## src/rtl/counter_mon_pkg.sv

```systemverilog
// Shared types and helpers for the counter event monitor.
// Latency: n/a (types and pure functions only).
// Backpressure: n/a.
package counter_mon_pkg;

    localparam int STAT_W    = 16;
    localparam int DEF_WIDTH = 32;

    typedef enum logic [1:0] {
        NONE      = 2'b00,
        WRAP_UP   = 2'b01,
        WRAP_DOWN = 2'b10,
        JUMP      = 2'b11
    } evt_kind_e;

    // Record layout at the default counter width; the FIFO carries the same
    // field order {kind, match, stamp} as a flat vector for any WIDTH.
    typedef struct packed {
        evt_kind_e              kind;
        logic                   match;
        logic [DEF_WIDTH-1:0]   stamp;
    } evt_rec_t;

    // Saturating statistics update. A clear wins over the old value, but an
    // event landing in the same cycle still counts as one.
    function automatic logic [STAT_W-1:0] stat_next(input logic [STAT_W-1:0] cnt,
                                                    input logic              hit,
                                                    input logic              clr);
        if (clr) begin
            return {{(STAT_W-1){1'b0}}, hit};
        end
        if (hit && (cnt != {STAT_W{1'b1}})) begin
            return cnt + 1'b1;
        end
        return cnt;
    endfunction

endpackage

```

## src/rtl/counter_event_monitor_if.sv

```systemverilog
// Event stream handshake between the monitor (master) and its consumer (slave).
// Latency: n/a (wires only).
// Backpressure: consumer holds evt_ready low to keep the head entry in place.
interface counter_event_monitor_if #(
    parameter int WIDTH = 32
);
    logic             evt_valid;
    logic             evt_ready;
    logic [1:0]       evt_kind;
    logic             evt_match;
    logic [WIDTH-1:0] evt_stamp;

    modport master (
        output evt_valid,
        output evt_kind,
        output evt_match,
        output evt_stamp,
        input  evt_ready
    );

    modport slave (
        input  evt_valid,
        input  evt_kind,
        input  evt_match,
        input  evt_stamp,
        output evt_ready
    );
endinterface

```

## src/rtl/evt_fifo.sv

```systemverilog
// Show-ahead FIFO; head data is valid whenever empty is low (zero when empty).
// Latency: a push is visible at the head on the following cycle.
// Backpressure: full refuses a push unless a pop happens in the same cycle.
// Ports: push/push_dat write side, pop/head_dat read side, full/empty status.
module evt_fifo #(
    parameter int W     = 35,
    parameter int DEPTH = 4
) (
    input  logic         clk,
    input  logic         rst_n,
    input  logic         push,
    input  logic [W-1:0] push_dat,
    input  logic         pop,
    output logic [W-1:0] head_dat,
    output logic         full,
    output logic         empty
);
    localparam int AW = $clog2(DEPTH);

    logic [W-1:0] mem [DEPTH];
    logic [AW:0]  wr_ptr;
    logic [AW:0]  rd_ptr;
    logic         do_push;
    logic         do_pop;

    // The extra MSB distinguishes full (wrapped once) from empty.
    assign empty   = (wr_ptr == rd_ptr);
    assign full    = (wr_ptr[AW] != rd_ptr[AW]) && (wr_ptr[AW-1:0] == rd_ptr[AW-1:0]);
    assign do_pop  = pop && !empty;
    // When full, a simultaneous pop frees the slot being written.
    assign do_push = push && (!full || do_pop);

    always_ff @(posedge clk or negedge rst_n) begin
        if (!rst_n) begin
            wr_ptr <= '0;
            rd_ptr <= '0;
        end else begin
            if (do_push) wr_ptr <= wr_ptr + (AW+1)'(1);
            if (do_pop)  rd_ptr <= rd_ptr + (AW+1)'(1);
        end
    end

    always_ff @(posedge clk) begin
        if (do_push) mem[wr_ptr[AW-1:0]] <= push_dat;
    end

    // Storage is not reset, so the head is forced to zero while empty.
    assign head_dat = empty ? '0 : mem[rd_ptr[AW-1:0]];

endmodule

```

## src/rtl/counter_event_monitor.sv

```systemverilog
// Observes a counter's output, classifies each transition and queues event records.
// Latency: record and stats update on the edge ending the cycle the value appears.
// Backpressure: evt_ready low holds the queue; a push into a full queue is dropped
//   and flagged sticky on evt_lost (stats still count it).
// Ports: clk/rst_n, count_in, cmp_en/cmp_value, clr_stats, evt (event stream),
//   wrap_up_cnt/wrap_dn_cnt/jump_cnt saturating stats, evt_lost.
module counter_event_monitor
    import counter_mon_pkg::*;
#(
    parameter int WIDTH      = 32,
    parameter int FIFO_DEPTH = 4
) (
    input  logic                  clk,
    input  logic                  rst_n,
    input  logic [WIDTH-1:0]      count_in,
    input  logic                  cmp_en,
    input  logic [WIDTH-1:0]      cmp_value,
    input  logic                  clr_stats,
    counter_event_monitor_if.master evt,
    output logic [STAT_W-1:0]     wrap_up_cnt,
    output logic [STAT_W-1:0]     wrap_dn_cnt,
    output logic [STAT_W-1:0]     jump_cnt,
    output logic                  evt_lost
);
    localparam int              REC_W = WIDTH + 3;
    localparam logic [WIDTH-1:0] MAXV = '1;

    logic [WIDTH-1:0] prev_q;
    logic             primed_q;
    evt_kind_e        kind;
    logic             cmp_hit;
    logic             push_req;
    logic             pop;
    logic             drop;
    logic             fifo_full;
    logic             fifo_empty;
    logic [REC_W-1:0] push_dat;
    logic [REC_W-1:0] head_dat;

    // Sample register; the first edge after reset only loads prev_q.
    always_ff @(posedge clk or negedge rst_n) begin
        if (!rst_n) begin
            prev_q   <= '0;
            primed_q <= 1'b0;
        end else begin
            prev_q   <= count_in;
            primed_q <= 1'b1;
        end
    end

    // Wrap cases are tested before the +/-1 step check because MAX->0 and
    // 0->MAX are also single steps modulo 2^WIDTH.
    always_comb begin
        kind = NONE;
        if (prev_q == count_in) begin
            kind = NONE;
        end else if (prev_q == MAXV && count_in == '0) begin
            kind = WRAP_UP;
        end else if (prev_q == '0 && count_in == MAXV) begin
            kind = WRAP_DOWN;
        end else if (count_in == prev_q + WIDTH'(1) || count_in == prev_q - WIDTH'(1)) begin
            kind = NONE;
        end else begin
            kind = JUMP;
        end
    end

    // A held value never re-matches; only entering the match value counts.
    assign cmp_hit  = cmp_en && (count_in == cmp_value) && (prev_q != count_in);
    assign push_req = primed_q && ((kind != NONE) || cmp_hit);
    assign push_dat = {kind, cmp_hit, count_in};

    assign pop  = evt.evt_valid && evt.evt_ready;
    assign drop = push_req && fifo_full && !pop;

    evt_fifo #(
        .W     (REC_W),
        .DEPTH (FIFO_DEPTH)
    ) u_fifo (
        .clk      (clk),
        .rst_n    (rst_n),
        .push     (push_req),
        .push_dat (push_dat),
        .pop      (pop),
        .head_dat (head_dat),
        .full     (fifo_full),
        .empty    (fifo_empty)
    );

    assign evt.evt_valid = !fifo_empty;
    assign evt.evt_kind  = head_dat[REC_W-1 -: 2];
    assign evt.evt_match = head_dat[WIDTH];
    assign evt.evt_stamp = head_dat[WIDTH-1:0];

    // Statistics count every classified event, including dropped ones.
    always_ff @(posedge clk or negedge rst_n) begin
        if (!rst_n) begin
            wrap_up_cnt <= '0;
            wrap_dn_cnt <= '0;
            jump_cnt    <= '0;
            evt_lost    <= 1'b0;
        end else begin
            wrap_up_cnt <= stat_next(wrap_up_cnt, primed_q && kind == WRAP_UP,   clr_stats);
            wrap_dn_cnt <= stat_next(wrap_dn_cnt, primed_q && kind == WRAP_DOWN, clr_stats);
            jump_cnt    <= stat_next(jump_cnt,    primed_q && kind == JUMP,      clr_stats);
            evt_lost    <= drop | (evt_lost & ~clr_stats);
        end
    end

endmodule

```

## src/flat_wrapper.sv

```systemverilog
// flat-port wrapper written by rule: the top's interface ports become plain ports
module counter_event_monitor_flat import counter_mon_pkg::*;
#(
    parameter int WIDTH      = 32,
    parameter int FIFO_DEPTH = 4
)
  (clk, rst_n, count_in, cmp_en, cmp_value, clr_stats, wrap_up_cnt, wrap_dn_cnt, jump_cnt, evt_lost, evt_evt_valid, evt_evt_kind, evt_evt_match, evt_evt_stamp, evt_evt_ready);
  counter_event_monitor_if #(.WIDTH(WIDTH)) evt_i ();
  input  logic clk;
  input  logic rst_n;
  input  logic [WIDTH-1:0] count_in;
  input  logic cmp_en;
  input  logic [WIDTH-1:0] cmp_value;
  input  logic clr_stats;
  output logic [STAT_W-1:0] wrap_up_cnt;
  output logic [STAT_W-1:0] wrap_dn_cnt;
  output logic [STAT_W-1:0] jump_cnt;
  output logic evt_lost;
  output wire logic [$bits(evt_i.evt_valid)-1:0] evt_evt_valid;
  output wire logic [$bits(evt_i.evt_kind)-1:0] evt_evt_kind;
  output wire logic [$bits(evt_i.evt_match)-1:0] evt_evt_match;
  output wire logic [$bits(evt_i.evt_stamp)-1:0] evt_evt_stamp;
  input wire logic [$bits(evt_i.evt_ready)-1:0] evt_evt_ready;
  assign evt_evt_valid = evt_i.evt_valid;
  assign evt_evt_kind = evt_i.evt_kind;
  assign evt_evt_match = evt_i.evt_match;
  assign evt_evt_stamp = evt_i.evt_stamp;
  assign evt_i.evt_ready = evt_evt_ready;
  counter_event_monitor #(.WIDTH(WIDTH), .FIFO_DEPTH(FIFO_DEPTH)) u_core (.clk(clk), .rst_n(rst_n), .count_in(count_in), .cmp_en(cmp_en), .cmp_value(cmp_value), .clr_stats(clr_stats), .evt(evt_i), .wrap_up_cnt(wrap_up_cnt), .wrap_dn_cnt(wrap_dn_cnt), .jump_cnt(jump_cnt), .evt_lost(evt_lost));
endmodule
```

## config.mk

```make
export PLATFORM = asap7
export DESIGN_NAME = counter_event_monitor_flat
export DESIGN_NICKNAME = d
export VERILOG_FILES = /design/src/rtl/counter_mon_pkg.sv /design/src/rtl/counter_event_monitor_if.sv /design/src/rtl/evt_fifo.sv /design/src/rtl/counter_event_monitor.sv /design/src/flat_wrapper.sv
export SDC_FILE = /design/constraint.sdc
export NUM_CORES = 1
export LEC_CHECK = 0
export ABC_AREA = 1
export BUFFER_PORTS_ARGS = -buffer_cell BUFx4_ASAP7_75t_R
export CORE_MARGIN = 0.5
export CORE_UTILIZATION = 45
export CORNER = WC
export DETAILED_ROUTE_END_ITERATION = 10
export SLEW_MARGIN = 15
export SYNTH_ARGS = -nofsm -noshare
export SYNTH_HDL_FRONTEND = slang
export SYNTH_HIERARCHICAL = 1
export SYNTH_MINIMUM_KEEP_SIZE = 0
export SYNTH_SLANG_ARGS = --single-unit
```

## constraint.sdc

```tcl
# times in ps, capacitances in fF
create_clock -name clk -period 920 [get_ports clk]
set_input_delay 184 -clock clk [delete_from_list [all_inputs] [get_ports clk]]
set_output_delay 184 -clock clk [all_outputs]
set_load 5 [all_outputs]
```

Word-level counts from Yosys, hierarchy flattened. Memories as Yosys holds them, arrays and structs flattened. Index checks and enable logic that the tools add are counted.

Bits in registers: 88. Bits in writable memories: 140. Input port bits: 69. Output and inout port bits: 85. Logic and storage cells: 90. Memories kept: 1.

$add $sub $neg: 7. Equality and inequality tests: 16. Mux-type cells: 26. Bitwise operators: 3. Reductions and logical operators: 29.

Memory list: u_core.u_fifo.mem (words 4, bits a word 35, rd ports 1, clocked after Yosys merged registers in 0, wr ports 1, RTL line evt_fifo.sv:20) `logic [W-1:0] mem [DEPTH];`.

Operators by type and width (count): 16-bit two-way mux (12); 32-bit == test (4); 32-bit == test, second input constant (2); 32-bit logical NOT (2); 16-bit by 1-bit adder with 16-bit output, second input constant (3); 16-bit != test, second input constant (3); 35-bit two-way mux (1); 32-bit by 1-bit adder with 32-bit output, second input constant (1); 32-bit != test (1); 32-bit by 1-bit subtractor with 32-bit output, second input constant (1); 1-bit logical AND (17); 1-bit two-way mux (9); 2-bit two-way mux (4); 2-bit nonzero test (4); 3-bit by 1-bit adder with 3-bit output, second input constant (2); 2-bit == test, second input constant (2); 3-bit == test (1); 1-bit logical NOT (3); 1-bit logical OR (3); 2-bit by 1-bit == test with 1-bit output, second input constant (1); 2-bit == test (1); 1-bit bitwise AND (1); 1-bit != test (1); 1-bit NOT (1); 1-bit OR (1).

Depth between registers and ports, before layout. Gate-level depths: netlist of the first run.

Word-level depth: 14. Depth in mapped cells: 26. Depth with buffers taken out: 22.

By module. The synthesis of the first run kept the hierarchy.

Modules (own cells, without submodules): evt_fifo (instances 1, cells an instance 1002, area each 132.620 µm², seq. area each 43.098 µm²); counter_event_monitor (instances 1, cells an instance 1009, area each 123.259 µm², seq. area each 31.085 µm²).

Least setup slack after synthesis of the first run. OpenSTA, ideal clock, no wires.

Path type: register to register. From: reg u_core.prev_q[1]. To: reg u_core.u_fifo.wr_ptr[1]. Library setup time: 36.7 ps. Arrival: 833.9 ps. Required time: 883.3 ps. Path slack: 49.4 ps. Stages on the path, launching flop included: 25. Path buffers: 3. Period minus slack after synthesis: 870.6 ps. Cell sequence: DFFASRHQNx1 -> NAND2x2 -> NOR2x2 -> NAND2x2 -> NOR2x2 -> NAND2x2 -> XOR2x1 -> NOR2x1 -> NAND2x1 -> INVx1 -> NAND2x1 -> NOR2x2 -> NAND2x2 -> NAND2x2 -> NAND2x2 -> AND2x2 -> OAI21x1 -> INVx1 -> INVx1 -> AOI21x1 -> BUFx3 -> BUFx12f -> BUFx12f -> OAI21x1 -> OAI21x1.

Word-level cells in the longest chain between the ends: 11. Elaborated cells between the ends (all ways): 20. Classes of those cells: add/sub (2); eq/ne (5); mux (4); reduce/logical (9).

Ends and longest elaborated chain: start: declaration (RTL line counter_event_monitor.sv:28) `logic [WIDTH-1:0] prev_q;`; start signal: assignment (RTL line counter_event_monitor.sv:46) `prev_q <= count_in;`; 32-bit by 1-bit adder with 32-bit output or 32-bit by 1-bit subtractor with 32-bit output (tied branches) (RTL line counter_event_monitor.sv:61) `end else if (count_in == prev_q + WIDTH'(1) || count_in == prev_q - WIDTH'(1)) begin`; 32-bit == test (RTL line counter_event_monitor.sv:61); 1-bit logical OR (RTL line counter_event_monitor.sv:61); 2-bit two-way mux (RTL line counter_event_monitor.sv:61); 2-bit two-way mux (RTL line counter_event_monitor.sv:59) `end else if (prev_q == '0 && count_in == MAXV) begin`; 2-bit two-way mux (RTL line counter_event_monitor.sv:57) `end else if (prev_q == MAXV && count_in == '0) begin`; 2-bit two-way mux (*) (RTL line counter_event_monitor.sv:55) `if (prev_q == count_in) begin`; net u_core.kind[1] (RTL line counter_event_monitor.sv:30) `evt_kind_e kind;`; 2-bit nonzero test (*) (RTL line counter_event_monitor.sv:70) `assign push_req = primed_q && ((kind != NONE) || cmp_hit);`; 1-bit logical OR (*) (RTL line counter_event_monitor.sv:70); 1-bit logical AND (*) (RTL line counter_event_monitor.sv:70); net u_core.push_req (RTL line counter_event_monitor.sv:32) `logic push_req;`; 1-bit logical AND (*) (RTL line evt_fifo.sv:31) `assign do_push = push && (!full || do_pop);`; end signal: assignment (RTL line evt_fifo.sv:38) `if (do_push) wr_ptr <= wr_ptr + (AW+1)'(1);`; end: declaration (RTL line evt_fifo.sv:21) `logic [AW:0] wr_ptr;`.

The timed path passes the listed nets; every way through them passes the cells marked *. A chain may end at the register's enable or synchronous reset.

Worst setup path in the final report of the first run.
From: reg u_core.prev_q[5]. To: mem u_core.u_fifo.mem[1][17].

Word-level cells in the longest chain between the ends: 13. Elaborated cells between the ends (all ways): 22. Classes of those cells: add/sub (2); eq/ne (5); mux (6); reduce/logical (9).

Ends and longest elaborated chain: 32-bit by 1-bit adder with 32-bit output or 32-bit by 1-bit subtractor with 32-bit output (tied branches) (RTL line counter_event_monitor.sv:61); 32-bit == test (RTL line counter_event_monitor.sv:61); 1-bit logical OR (RTL line counter_event_monitor.sv:61); 2-bit two-way mux (RTL line counter_event_monitor.sv:61); 2-bit two-way mux (RTL line counter_event_monitor.sv:59); 2-bit two-way mux (RTL line counter_event_monitor.sv:57); 2-bit two-way mux (*) (RTL line counter_event_monitor.sv:55); net u_core.kind[1] (RTL line counter_event_monitor.sv:30); 2-bit nonzero test (*) (RTL line counter_event_monitor.sv:70); 1-bit logical OR (*) (RTL line counter_event_monitor.sv:70); 1-bit logical AND (*) (RTL line counter_event_monitor.sv:70); net u_core.push_req (RTL line counter_event_monitor.sv:32); 1-bit logical AND (*) (RTL line evt_fifo.sv:31); 1-bit two-way mux (*) (RTL line evt_fifo.sv:44) `if (do_push) mem[wr_ptr[AW-1:0]] <= push_dat;`; 1-bit two-way mux (not written as such) (*) (RTL line evt_fifo.sv:44); end: declaration (RTL line evt_fifo.sv:20).

Marked as above.

==> run_summary.xml, run 1 <==
<?xml version="1.0" encoding="UTF-8"?>
<metrics>
  <group name="final_layout">
    <metric name="post_layout_instance_count_excluding_filler_cells" unit="">2429</metric>
    <metric name="finish.net_count" unit="">2312</metric>
    <metric name="layout_cell_share_with_drive_strength_beyond_1" unit="%">30.3</metric>
    <metric name="mostFrequentLayoutCells" unit="">312 x INVx1, 266 x NAND2x1, 193 x OAI21x1</metric>
    <metric name="most_frequent_standard_cell_in_the_layout_excluding_fill_and_tap_cells" unit="">INVx1</metric>
    <metric name="multi_input_combinational_cell_area" unit="sq um">155</metric>
    <metric name="nFillCells" unit="">2965</metric>
    <metric name="area_taken_by_flip_flops_and_latches" unit="sq um">74.2</metric>
    <metric name="antennaDiodeCount" unit="">0</metric>
    <metric name="flow.area_growth_from_synthesis" unit="%">11.4</metric>
  </group>
  <group name="clock_network">
    <metric name="cts.repair_timing.setup_buffer_count" unit="">0</metric>
    <metric name="cts-buffers-inserted" unit="">16</metric>
    <metric name="cts_resized" unit="">0</metric>
    <metric name="tritoncts_num_sinks" unit="">228</metric>
    <metric name="cts-root-buf" unit="">BUFx8</metric>
    <metric name="clk_path_buf_depth" unit="">3</metric>
    <metric name="htree_levels" unit="">1</metric>
    <metric name="tritoncts" unit="">done</metric>
    <metric name="post_cts_hold_buffer_count" unit="">0</metric>
    <metric name="cts.reportedPaths.clkPinSlew" unit="ps">25</metric>
    <metric name="clkLatencyLatePin" unit="ps">123</metric>
  </group>
  <group name="detailed_routing">
    <metric name="drt.antenna.violating_nets" unit="">0</metric>
    <metric name="route.detailed.drc" unit="">0</metric>
    <metric name="routed_wire_length_per_instance" unit="microns">2.61</metric>
    <metric name="drt-initial-drc-count" unit="">272</metric>
    <metric name="route.final.wire_length" unit="mm">6.33</metric>
    <metric name="drt_pass1_iterations" unit="">4</metric>
    <metric name="route.m3.wl" unit="mm">3.14</metric>
    <metric name="routedLengthm2" unit="mm">2.45</metric>
    <metric name="routed-via-count" unit="">17653</metric>
    <metric name="vias_per_cell" unit="">7.27</metric>
    <metric name="wl_m4" unit="microns">460</metric>
  </group>
  <group name="floorplan">
    <metric name="initial_utilization" unit="%">45.3</metric>
    <metric name="die-area" unit="sq um">617</metric>
    <metric name="die_h" unit="microns">24.8</metric>
    <metric name="floorplan.io_pins" unit="">154</metric>
    <metric name="rows" unit="">88</metric>
    <metric name="core_region_area" unit="sq um">565</metric>
    <metric name="die-width" unit="microns">24.8</metric>
  </group>
  <group name="synthesis">
    <metric name="synth-simple-area-share" unit="%">36.5</metric>
    <metric name="syn-mean-instance-area" unit="sq um">0.127</metric>
    <metric name="mapped_area" unit="sq um">256</metric>
    <metric name="yosysSeqAreaShare" unit="%">29.0</metric>
    <metric name="post_synth_xor_area_fraction" unit="%">7.09</metric>
    <metric name="synthAdderAreaFrac" unit="%">0</metric>
    <metric name="netlist_instances" unit="">2011</metric>
    <metric name="netlist_top_cells_area" unit="">DFFHQNx1 16%, DFFASRHQNx1 13%, NAND3x1 11%</metric>
    <metric name="post_synth_num_cell_types" unit="">40</metric>
    <metric name="ys_seq_elements" unit="">228</metric>
    <metric name="post_synth_top_area_cell" unit="">DFFHQNx1</metric>
    <metric name="syn_warnings" unit="">34</metric>
    <metric name="largest_family_of_logic_cells_by_synthesized_area" unit="">simple AND/OR/NAND/NOR gates</metric>
    <metric name="synth_compound_area_share" unit="%">17.2</metric>
    <metric name="yosys.area.top_type_share" unit="%">16.0</metric>
  </group>
  <group name="sta">
    <metric name="hold_ws" unit="ps">88.9</metric>
    <metric name="finalSetupViolCount" unit="">0</metric>
    <metric name="slew_headroom" unit="%">20.8</metric>
    <metric name="timing.final.hold_violations" unit="">0</metric>
    <metric name="setup_total_negative_slack" unit="ps">0</metric>
    <metric name="worst-slew-pin-transition" unit="ps">253</metric>
    <metric name="finalClockSkew" unit="ps">11.7</metric>
    <metric name="timing.final.max_slew_violations" unit="">0</metric>
    <metric name="final.min_clock_period" unit="ps">893</metric>
    <metric name="max_freq" unit="MHz">1120</metric>
    <metric name="min_period_over_period" unit="%">97.0</metric>
    <metric name="setup_repair_after_global_routing_missed_its_margin" unit="">no</metric>
  </group>
  <group name="critical_path">
    <metric name="worst-path-max-fanout" unit="">16</metric>
    <metric name="cp_slowest_stage_delay" unit="ps">126</metric>
    <metric name="cp.arrival" unit="ps">987</metric>
    <metric name="critPathRequiredTime" unit="ps">1015</metric>
    <metric name="critical_path.slowest_cell" unit="">DFFASRHQNx1</metric>
    <metric name="critPathLaunchType" unit="">flop</metric>
    <metric name="critical_setup_path_kind" unit="">flop to flop</metric>
    <metric name="sequence_of_cells_on_the_critical_path" unit="">NAND2x2, NOR2x2, NAND2x2, NOR2x2, BUFx2, NAND2x1, XOR2x2, NOR2x1, NAND2x1, NOR2x1, AND2x2, NAND2x2, NAND2x2, NAND2x2, AND2x2, OAI21x1, INVx1, INVx1, AOI21x1, BUFx6f, BUFx6f, NAND3x1, NAND2x2</metric>
    <metric name="cp_num_buf_inv" unit="">5</metric>
    <metric name="cp_top_family" unit="">simple AND/OR/NAND/NOR gates</metric>
    <metric name="critical-path-top-cell-by-count" unit="">NAND2x2</metric>
    <metric name="worstSetupEndpointType" unit="">flop</metric>
  </group>
  <group name="pwr">
    <metric name="power_density" unit="nW/um^2">4620</metric>
    <metric name="cellLeakagePower" unit="uW">2.99</metric>
    <metric name="vdd_drop_max" unit="uV">2330</metric>
  </group>
  <group name="job">
    <metric name="max-cap-violations" unit="">0</metric>
  </group>
  <group name="place">
    <metric name="place_inst" unit="">2385</metric>
    <metric name="globalplace.congestion" unit="">0.612</metric>
    <metric name="dp.final_hpwl" unit="mm">4.73</metric>
    <metric name="count_of_buffers_from_port_buffering" unit="">153</metric>
  </group>
  <group name="grt">
    <metric name="global_route.overflow_total" unit="">0</metric>
    <metric name="grt_max_degree" unit="">46</metric>
    <metric name="number_of_global_route_vias_before_repair" unit="">16123</metric>
    <metric name="grtUsageTotal" unit="%">12.2</metric>
    <metric name="grt_first_pass_wirelength" unit="mm">9.34</metric>
  </group>
  <group name="outcome">
    <metric name="outcome" unit="">finished clean</metric>
  </group>
  <group name="worst_hold_path">
    <metric name="timing.hold.worst.class" unit="">input port to flop</metric>
  </group>
</metrics>
[synth_stat cells (all sizes together)]
| cell | n |
|---|---|
| XNOR2 | 34 |
| DFFHQN | 140 |
| NOR3 | 12 |
| AND3 | 30 |
| AND4 | 26 |
| INV | 322 |
| OR2 | 14 |
| XOR2 | 79 |
| NAND2 | 349 |
| OR3 | 2 |
| AND5 | 26 |
| OA21 | 120 |
| AOI21 | 29 |
| AND2 | 35 |
| AOI22 | 2 |
| TIEHI | 2 |
| AO21 | 4 |
| BUF | 132 |
| AOI211 | 1 |
| AO22 | 35 |
| OA211 | 1 |
| OAI21 | 193 |
| AO31 | 1 |
| NAND3 | 173 |
| OR4 | 4 |
| DFFASRHQN | 88 |
| NOR2 | 157 |
[power breakdown]
group | switching (uW) | internal, uW
Combinational | 456 | 306
Clock | 88.9 | 99.2
Sequential | 27.9 | 335
[sequential cells by signal, indices dropped and copies added (netlist names)]
| register | cells |
|---|---|
| u_core/jump_cnt | 16 |
| u_core/wrap_dn_cnt | 16 |
| u_core/u_fifo/rd_ptr | 3 |
| u_core/primed_q | 1 |
| u_core/u_fifo/wr_ptr | 3 |
| u_core/prev_q | 32 |
| u_core/u_fifo/mem | 140 |
| u_core/evt_lost | 1 |
| u_core/wrap_up_cnt | 16 |
[area by class of cell]
type,count,share of cell area (%)
clock inverters,5,0.317
flip-flops and latches,228,26.0
multi-input cells,1327,54.5
inverters,322,5.02
well taps,176,1.80
tie cells,89,1.37
clock buffers,23,1.94
repair buffers,259,9.01
[metal layers]
| layer | up-vias | global-route usage (%) | part of all wire (%) |
|---|---|---|---|
| M1 | 6735 | - | - |
| M2 | 9917 | 28.6 | 39 |
| M3 | 833 | 25.5 | 50 |
| M4 | 166 | 2.12 | 7.3 |
| M5 | 2 | 3.21 | 4.3 |
| M6 | 0 | 0 | 0 |
| M7 | - | 0 | 0 |
[worst reg2reg max path, stage by stage, from the launching register on]
cell and delay (ps):
DFFASRHQNx1 126, NAND2x2 44, NOR2x2 30, NAND2x2 44, NOR2x2 42, BUFx2 49
NAND2x1 22, XOR2x2 36, NOR2x1 17, NAND2x1 21, NOR2x1 27, AND2x2 41
NAND2x2 23, NAND2x2 19, NAND2x2 18, AND2x2 37, OAI21x1 20, INVx1 29
INVx1 21, AOI21x1 32, BUFx6f 48, BUFx6f 64, NAND3x1 35, NAND2x2 21
[logic make-up after synthesis]
kind of cell	count (synthesis)
xor+xnor	113
flops	228
buf+inv	454
simple gates	828
compound gates	386
other cells	2
[path summary, 6_finish.rpt]
| kind | start | end | slack (ps) | cells past startpoint |
|---|---|---|---|---|
| min reg2reg | u_core/jump_cnt[14] | u_core/jump_cnt[14] | 90 | 1 |
| min in group asynchronous | rst_n | u_core/wrap_up_cnt[7] | 96 | 1 |
| min | count_in[30] | u_core/prev_q[30] | 89 | 1 |
| max | u_core/prev_q[5] | u_core/u_fifo/mem[1][17] | 27 | 23 |
| max reg2reg | u_core/prev_q[5] | u_core/u_fifo/mem[1][17] | 27 | 23 |
| max in group asynchronous | rst_n | u_core/prev_q[28] | 629 | 2 |
[through the flow]
| step | utilization, % | cell area [sq um] | power (uW) | setup slack (ps) |
|---|---|---|---|---|
| after floorplan | - | 260 | 983 | 49.4 |
| after global placement | 49.0 | 277 | 1120 | 19.4 |
| after detailed placement | 49.0 | 277 | 1120 | 11.1 |
| after CTS | 50.1 | 283 | 1310 | 2.85 |
| after global routing | 50.5 | 285 | 1360 | 1.44 |
| final | 50.5 | 285 | 1320 | 27.3 |
Power figures use the tool's default switching activity.
==> run 2: changes to the inputs <==
--- a/config.mk
+++ b/config.mk
@@ -8,7 +8,7 @@
 export ABC_AREA = 1
 export BUFFER_PORTS_ARGS = -buffer_cell BUFx4_ASAP7_75t_R
 export CORE_MARGIN = 0.5
-export CORE_UTILIZATION = 45
+export CORE_UTILIZATION = 33
 export CORNER = WC
 export DETAILED_ROUTE_END_ITERATION = 10
 export SLEW_MARGIN = 15
==> constraint.sdc (replaced) <==
# times in ps, capacitances in fF
create_clock -name clk -period 920 [get_ports clk]
set_input_delay 46 -clock clk [delete_from_list [all_inputs] [get_ports clk]]
set_output_delay 46 -clock clk [all_outputs]
set_load 5 [all_outputs]
==> run_summary.xml, run 2 (synthesis gave the netlist of run 1 again) <==
<?xml version="1.0" encoding="UTF-8"?>
<metrics>
  <group name="outcome">
    <metric name="outcome" unit="">finished clean</metric>
  </group>
  <group name="floorplan">
    <metric name="die-area" unit="sq um">832</metric>
    <metric name="initial_utilization" unit="%">33.5</metric>
    <metric name="die_h" unit="microns">28.8</metric>
    <metric name="die-width" unit="microns">28.8</metric>
    <metric name="floorplan.io_pins" unit="">154</metric>
    <metric name="rows" unit="">102</metric>
    <metric name="core_region_area" unit="sq um">764</metric>
  </group>
  <group name="clock_network">
    <metric name="clk_path_buf_depth" unit="">3</metric>
    <metric name="tritoncts_num_sinks" unit="">228</metric>
    <metric name="htree_levels" unit="">1</metric>
    <metric name="cts-root-buf" unit="">BUFx8</metric>
    <metric name="clkLatencyLatePin" unit="ps">126</metric>
    <metric name="cts-buffers-inserted" unit="">16</metric>
    <metric name="tritoncts" unit="">done</metric>
    <metric name="cts.reportedPaths.clkPinSlew" unit="ps">23</metric>
  </group>
  <group name="pwr">
    <metric name="power_report.internal_total" unit="uW">740</metric>
    <metric name="comb_power_share" unit="%">57.4</metric>
    <metric name="seqPwrFrac" unit="%">27.5</metric>
    <metric name="cellLeakagePower" unit="uW">3.00</metric>
    <metric name="power_density" unit="nW/um^2">4550</metric>
    <metric name="clock_power_share" unit="%">15.0</metric>
    <metric name="vdd_drop_max" unit="uV">1820</metric>
    <metric name="swShare" unit="%">43.5</metric>
    <metric name="net-switching-power" unit="uW">573</metric>
  </group>
  <group name="final_layout">
    <metric name="largest_reg_flops" unit="">140</metric>
    <metric name="flow.area_growth_from_synthesis" unit="%">13.0</metric>
    <metric name="stdcell_area" unit="sq um">289</metric>
    <metric name="most_frequent_standard_cell_in_the_layout_excluding_fill_and_tap_cells" unit="">INVx1</metric>
    <metric name="mostFrequentLayoutCells" unit="">312 x INVx1, 266 x NAND2x1, 193 x OAI21x1</metric>
    <metric name="layout_cell_share_with_drive_strength_beyond_1" unit="%">31.1</metric>
    <metric name="antennaDiodeCount" unit="">0</metric>
    <metric name="finish.net_count" unit="">2339</metric>
  </group>
  <group name="grt">
    <metric name="global_route.overflow_total" unit="">0</metric>
    <metric name="number_of_global_route_vias_before_repair" unit="">16711</metric>
    <metric name="grt_max_degree" unit="">71</metric>
    <metric name="grt_first_pass_wirelength" unit="mm">9.63</metric>
    <metric name="grtUsageTotal" unit="%">9.33</metric>
  </group>
  <group name="critical_path">
    <metric name="critPathRequiredTime" unit="ps">1018</metric>
    <metric name="critical_setup_path_kind" unit="">flop to flop</metric>
    <metric name="worstRegToRegCells" unit="">23</metric>
    <metric name="worstSetupEndpointType" unit="">flop</metric>
    <metric name="critPathLaunchType" unit="">flop</metric>
    <metric name="worst-path-max-fanout" unit="">19</metric>
    <metric name="cp.arrival" unit="ps">993</metric>
  </group>
  <group name="sta">
    <metric name="timing.final.max_slew_violations" unit="">0</metric>
    <metric name="min_period_over_period" unit="%">97.2</metric>
    <metric name="slew_headroom" unit="%">18.3</metric>
    <metric name="max_freq" unit="MHz">1120</metric>
    <metric name="finalSetupViolCount" unit="">0</metric>
    <metric name="finalClockSkew" unit="ps">11.2</metric>
    <metric name="timing.final.hold_violations" unit="">0</metric>
    <metric name="setup_repair_after_global_routing_missed_its_margin" unit="">no</metric>
    <metric name="worst-slew-pin-transition" unit="ps">261</metric>
    <metric name="setup_total_negative_slack" unit="ps">0</metric>
    <metric name="final.min_clock_period" unit="ps">894</metric>
  </group>
  <group name="place">
    <metric name="dp.final_hpwl" unit="mm">4.77</metric>
    <metric name="dpl_cell_area" unit="sq um">276</metric>
    <metric name="count_of_buffers_from_port_buffering" unit="">153</metric>
    <metric name="globalplace.congestion" unit="">0.572</metric>
  </group>
  <group name="detailed_routing">
    <metric name="wl_m4" unit="microns">441</metric>
    <metric name="route.m3.wl" unit="mm">3.23</metric>
    <metric name="drt_pass1_iterations" unit="">4</metric>
    <metric name="routed_wire_length_per_instance" unit="microns">2.56</metric>
    <metric name="drt-initial-drc-count" unit="">220</metric>
    <metric name="route.final.wire_length" unit="mm">6.49</metric>
    <metric name="route.detailed.drc" unit="">0</metric>
    <metric name="drt.antenna.violating_nets" unit="">0</metric>
    <metric name="routedLengthm2" unit="mm">2.60</metric>
    <metric name="vias_per_cell" unit="">7.02</metric>
    <metric name="routed-via-count" unit="">17791</metric>
  </group>
  <group name="worst_hold_path">
    <metric name="timing.hold.worst.class" unit="">input port to flop</metric>
    <metric name="holdPathStages" unit="">3</metric>
  </group>
  <group name="job">
    <metric name="max-cap-violations" unit="">0</metric>
  </group>
</metrics>
-- run 2: cell types whose count changed in the layout (fill, tap and decap cells not counted), moves of 3 or more --
| cell | delta |
|---|---|
| BUFx10 | +3 |
| BUFx8 | +4 |
| BUFx6f | -7 |
| BUFx2 | +41 |
| BUFx3 | -12 |
-- run 2: power by group through the flow --
stage,sequential (uW),clock [uW],combinational [uW]
finish,362,198,756
global route,366,208,790
CTS,363,201,758
detailed placement,369,0,750
global placement,369,0,745
floorplan,363,0,620
-- run 2: path summary, 6_finish.rpt --
check,from,endpoint,slack (ps)
min in group asynchronous,rst_n,u_core/primed_q,17
min,count_in[30],u_core/prev_q[30],10
min reg2reg,u_core/u_fifo/mem[2][25],u_core/u_fifo/mem[2][25],90
max,u_core/prev_q[1],u_core/u_fifo/mem[1][26],26
max in group asynchronous,rst_n,u_core/prev_q[30],756
max reg2reg,u_core/prev_q[1],u_core/u_fifo/mem[1][26],26
-- run 2: timing repair --
action,CTS,global route
resized for setup,0,1
endpoints found under the hold margin,183,3
setup buffers,0,1
hold buffers,71,1
endpoints found under the setup margin,0,12
-- run 2: per-stage QoR --
| step | hold WS (ps) | util, % | total power (uW) | cells | setup slack [ps] |
|---|---|---|---|---|---|
| floorplan | 17.8 | - | 983 | 2098 | 49.4 |
| finish | 10.2 | 37.8 | 1320 | 2536 | 25.6 |
| global placement | 65.9 | 36.1 | 1110 | 2433 | 44.6 |
| global route | 4.08 | 37.8 | 1360 | 2536 | 3.75 |
| CTS | 6.68 | 37.7 | 1320 | 2532 | 28.3 |
| detailed placement | 66.1 | 36.1 | 1120 | 2433 | 35.9 |
-- run 2: layout make-up --
type / instances / area [sq um]
Tap cell: 256 / 7.46
Sequential cell: 228 / 74.2
Inverter: 322 / 14.3
Multi-Input combinational cell: 1327 / 155
Timing Repair Buffer: 286 / 27.1
Clock inverter: 6 / 1.04
Clock buffer: 22 / 5.80
Tie cell: 89 / 3.89
Fill cell: 3707 / 475
-- run 2: worst max-delay path, stage by stage (launching register included) --
cell and delay [ps]:
DFFASRHQNx1 122, NAND2x2 42, NOR2x2 38, NAND2x2 49, NOR2x2 55, XOR2x2 57
NAND2x1 22, NOR2x1 24, NAND2x2 26, INVx2 17, NAND2x2 21, NOR2x2 21
NAND2x2 20, NAND2x2 18, NAND2x2 17, AND2x2 36, OAI21x1 25, INVx1 29
INVx1 20, AOI21x1 31, BUFx6f 46, BUFx6f 57, NAND3x1 35, NAND2x2 21
-- run 2: routing by layer --
| metal | vias to the layer above | track usage [%] | part of all wire, % |
|---|---|---|---|
| M1 | 6790 | - | - |
| M2 | 10118 | 21.5 | 40 |
| M3 | 765 | 19.6 | 50 |
| M4 | 116 | 2.05 | 6.8 |
| M5 | 2 | 1.98 | 3.4 |
| M6 | 0 | 0 | 0 |
| M7 | - | 0 | 0 |
==> run 3: changes to the inputs <==
--- a/config.mk
+++ b/config.mk
@@ -5,7 +5,7 @@
 export SDC_FILE = /design/constraint.sdc
 export NUM_CORES = 1
 export LEC_CHECK = 0
-export ABC_AREA = 1
+export ABC_AREA = 0
 export BUFFER_PORTS_ARGS = -buffer_cell BUFx4_ASAP7_75t_R
 export CORE_MARGIN = 0.5
 export CORE_UTILIZATION = 33
==> run_summary.xml, run 3 <==
<?xml version="1.0" encoding="UTF-8"?>
<metrics>
  <group name="outcome">
    <metric name="outcome" unit="">finished clean</metric>
  </group>
  <group name="clock_network">
    <metric name="cts-buffers-inserted" unit="">16</metric>
    <metric name="clk_path_buf_depth" unit="">3</metric>
    <metric name="cts-root-buf" unit="">BUFx8</metric>
    <metric name="cts.reportedPaths.clkPinSlew" unit="ps">25</metric>
    <metric name="tritoncts_num_sinks" unit="">228</metric>
    <metric name="tritoncts" unit="">done</metric>
    <metric name="clkLatencyLatePin" unit="ps">127</metric>
    <metric name="htree_levels" unit="">1</metric>
  </group>
  <group name="worst_hold_path">
    <metric name="timing.hold.worst.class" unit="">input port to flop</metric>
    <metric name="timing.hold.worst.start" unit="">count_in[14]</metric>
  </group>
  <group name="floorplan">
    <metric name="die_h" unit="microns">25.6</metric>
    <metric name="initial_utilization" unit="%">33.5</metric>
    <metric name="core_region_area" unit="sq um">596</metric>
    <metric name="die-area" unit="sq um">655</metric>
    <metric name="floorplan.io_pins" unit="">154</metric>
    <metric name="rows" unit="">90</metric>
    <metric name="die-width" unit="microns">25.6</metric>
  </group>
  <group name="detailed_routing">
    <metric name="top_signal_layer_used" unit="">M5</metric>
    <metric name="drt.antenna.violating_nets" unit="">0</metric>
    <metric name="routed-via-count" unit="">16006</metric>
    <metric name="vias_per_cell" unit="">7.89</metric>
    <metric name="wl_m4" unit="microns">570</metric>
    <metric name="drt-initial-drc-count" unit="">453</metric>
    <metric name="routed_wire_length_per_instance" unit="microns">2.82</metric>
    <metric name="route.final.wire_length" unit="mm">5.73</metric>
    <metric name="routedLengthm2" unit="mm">2.31</metric>
    <metric name="route.m3.wl" unit="mm">2.71</metric>
    <metric name="route.detailed.drc" unit="">0</metric>
    <metric name="drt_pass1_iterations" unit="">4</metric>
  </group>
  <group name="place">
    <metric name="dp.final_hpwl" unit="mm">3.86</metric>
    <metric name="count_of_buffers_from_port_buffering" unit="">153</metric>
    <metric name="globalplace.congestion" unit="">0.622</metric>
  </group>
  <group name="sta">
    <metric name="setup_repair_after_global_routing_missed_its_margin" unit="">no</metric>
    <metric name="slew_headroom" unit="%">22.7</metric>
    <metric name="timing.final.hold_violations" unit="">0</metric>
    <metric name="hold_ws" unit="ps">6.64</metric>
    <metric name="timing.final.max_slew_violations" unit="">0</metric>
    <metric name="setup_total_negative_slack" unit="ps">0</metric>
    <metric name="min_period_over_period" unit="%">97.1</metric>
    <metric name="max_freq" unit="MHz">1120</metric>
    <metric name="worst-slew-pin-transition" unit="ps">247</metric>
    <metric name="finalSetupViolCount" unit="">0</metric>
    <metric name="finalClockSkew" unit="ps">14.9</metric>
    <metric name="final.min_clock_period" unit="ps">893</metric>
  </group>
  <group name="critical_path">
    <metric name="cp.arrival" unit="ps">992</metric>
    <metric name="launch_instance_of_the_worst_register_to_register_path" unit="">u_core/prev_q[7]</metric>
    <metric name="worst-path-max-fanout" unit="">35</metric>
    <metric name="worstSetupEndpointType" unit="">flop</metric>
    <metric name="critPathLaunchType" unit="">flop</metric>
    <metric name="setup.worst_path.start" unit="">u_core/prev_q[7]</metric>
    <metric name="critPathRequiredTime" unit="ps">1019</metric>
    <metric name="critical_setup_path_kind" unit="">flop to flop</metric>
  </group>
  <group name="final_layout">
    <metric name="most_frequent_standard_cell_in_the_layout_excluding_fill_and_tap_cells" unit="">INVx1</metric>
    <metric name="finish.net_count" unit="">1907</metric>
    <metric name="mostFrequentLayoutCells" unit="">227 x INVx1, 153 x BUFx4, 147 x AND3x1</metric>
    <metric name="layout_cell_share_with_drive_strength_beyond_1" unit="%">35.6</metric>
    <metric name="antennaDiodeCount" unit="">0</metric>
    <metric name="largest_reg_flops" unit="">140</metric>
    <metric name="flow.area_growth_from_synthesis" unit="%">15.9</metric>
  </group>
  <group name="grt">
    <metric name="grt_first_pass_wirelength" unit="mm">8.30</metric>
    <metric name="number_of_global_route_vias_before_repair" unit="">14015</metric>
    <metric name="grt_max_degree" unit="">79</metric>
    <metric name="global_route.overflow_total" unit="">0</metric>
    <metric name="grtUsageTotal" unit="%">10.3</metric>
  </group>
  <group name="synthesis">
    <metric name="netlist_top_cells_area" unit="">DFFHQNx1 20%, DFFASRHQNx1 17%, AND3x1 6.4%</metric>
    <metric name="syn-mean-instance-area" unit="sq um">0.127</metric>
    <metric name="async_flop_share" unit="%">38.6</metric>
    <metric name="yosys.area.top_type_share" unit="%">20.5</metric>
    <metric name="syn_warnings" unit="">34</metric>
    <metric name="yosysSeqAreaShare" unit="%">37.2</metric>
    <metric name="mapped_area" unit="sq um">200</metric>
    <metric name="synth.cells.most_frequent" unit="">228 x INVx1, 147 x AND3x1, 140 x DFFHQNx1, 90 x AO21x1</metric>
    <metric name="netlist_instances" unit="">1566</metric>
    <metric name="post_synth_num_cell_types" unit="">40</metric>
    <metric name="post_synth_top_area_cell" unit="">DFFHQNx1</metric>
    <metric name="yosys.cell_count.top_type" unit="">INVx1</metric>
    <metric name="synth_ff_type" unit="">DFFHQNx1</metric>
    <metric name="ys_seq_elements" unit="">228</metric>
  </group>
  <group name="pwr">
    <metric name="cellLeakagePower" unit="uW">2.66</metric>
    <metric name="vdd_drop_max" unit="uV">1930</metric>
    <metric name="power_density" unit="nW/um^2">5180</metric>
  </group>
  <group name="job">
    <metric name="max-cap-violations" unit="">0</metric>
  </group>
</metrics>
## run 3: cell count changes in the layout (fill, tap and decap cells not counted), sizes merged, moves of 34 or more
cell	before	now
INV	326	232
NOR2	157	23
AND3	30	147
OAI21	193	25
OA21	120	86
OR4	4	48
OR3	2	78
AO21	4	130
NAND3	173	8
OA211	1	77
NAND2	349	91
## run 3: critical path, cell delays in order (launching register included)
cell and delay (ps):
DFFASRHQNx1 96, BUFx2 50, AND4x1 55, BUFx2 42, AND5x1 75, AO21x1 36
AND4x1 41, AND5x1 59, AND4x1 58, AO21x1 43, AND4x1 61, NOR2x1 39
INVx1 29, OR3x1 45, BUFx6f 59, OR3x1 39, OA21x2 32
## run 3: cell type report
class                           instances  area (sq um)
Timing Repair Buffer                  279          25.7
Inverter                              228          9.99
Clock inverter                          6          1.08
Tap cell                              180          5.25
Clock buffer                           22          5.50
Fill cell                            2884           364
Sequential cell                       228          74.2
Tie cell                               89          3.89
Multi-Input combinational cell        996           106
## run 3: logic make-up (layout without fill, tap and decap cells)
| logic type | count (synthesis) | after routing | synth area share (%) |
|---|---|---|---|
| and+or+nand+nor | 526 | 526 | 24.9 |
| AOI/OAI and AO/OA | 363 | 363 | 19.5 |
| buffers and inverters | 340 | 535 | 9.81 |
| DFF | 228 | 228 | 37.2 |
| xor gates and xnor gates | 107 | 107 | 8.60 |
| other | 2 | 89 | 0.0438 |
## run 3: what timing repair did
item | 4_1_cts | 5_1_grt
setup endpoints to repair | 0 | 35
endpoints found under the hold margin | 95 | 0
hold buffers | 68 | 0
setup buffers | 0 | 1
## run 3: worst paths after layout
kind	endpoint	slack, ps	cells after the start
setup reg to reg	u_core/u_fifo/mem[3][29]	27	16
min in group asynchronous	u_core/prev_q[18]	9	4
setup / recovery	u_core/u_fifo/mem[3][29]	27	16
hold / removal	u_core/prev_q[14]	7	3
hold reg to reg	u_core/wrap_up_cnt[14]	87	1
max in group asynchronous	u_core/prev_q[13]	836	4
## run 3: stage by stage
step	area (sq um)	power (uW)	setup slack (ps)	util (%)	instances
after floorplan	203	883	12.8	-	1653
after global placement	220	1010	24.0	36.9	1931
after detailed placement	220	1010	19.7	36.9	1931
after CTS	231	1200	15.4	38.8	2027
after global routing	231	1240	8.64	38.8	2028
final	231	1200	26.9	38.8	2028
## run 3: power breakdown
part | total [uW] | internal [uW] | switching, uW
combinational | 634 | 310 | 322
sequential | 375 | 337 | 37.4
clock | 190 | 101 | 89.4
## run 3: layer usage
layer	track usage [%]	vias up
M1	-	5862
M2	25.3	8857
M3	20.7	1152
M4	2.50	135
M5	1.58	0
M6	0	0
M7	0	-
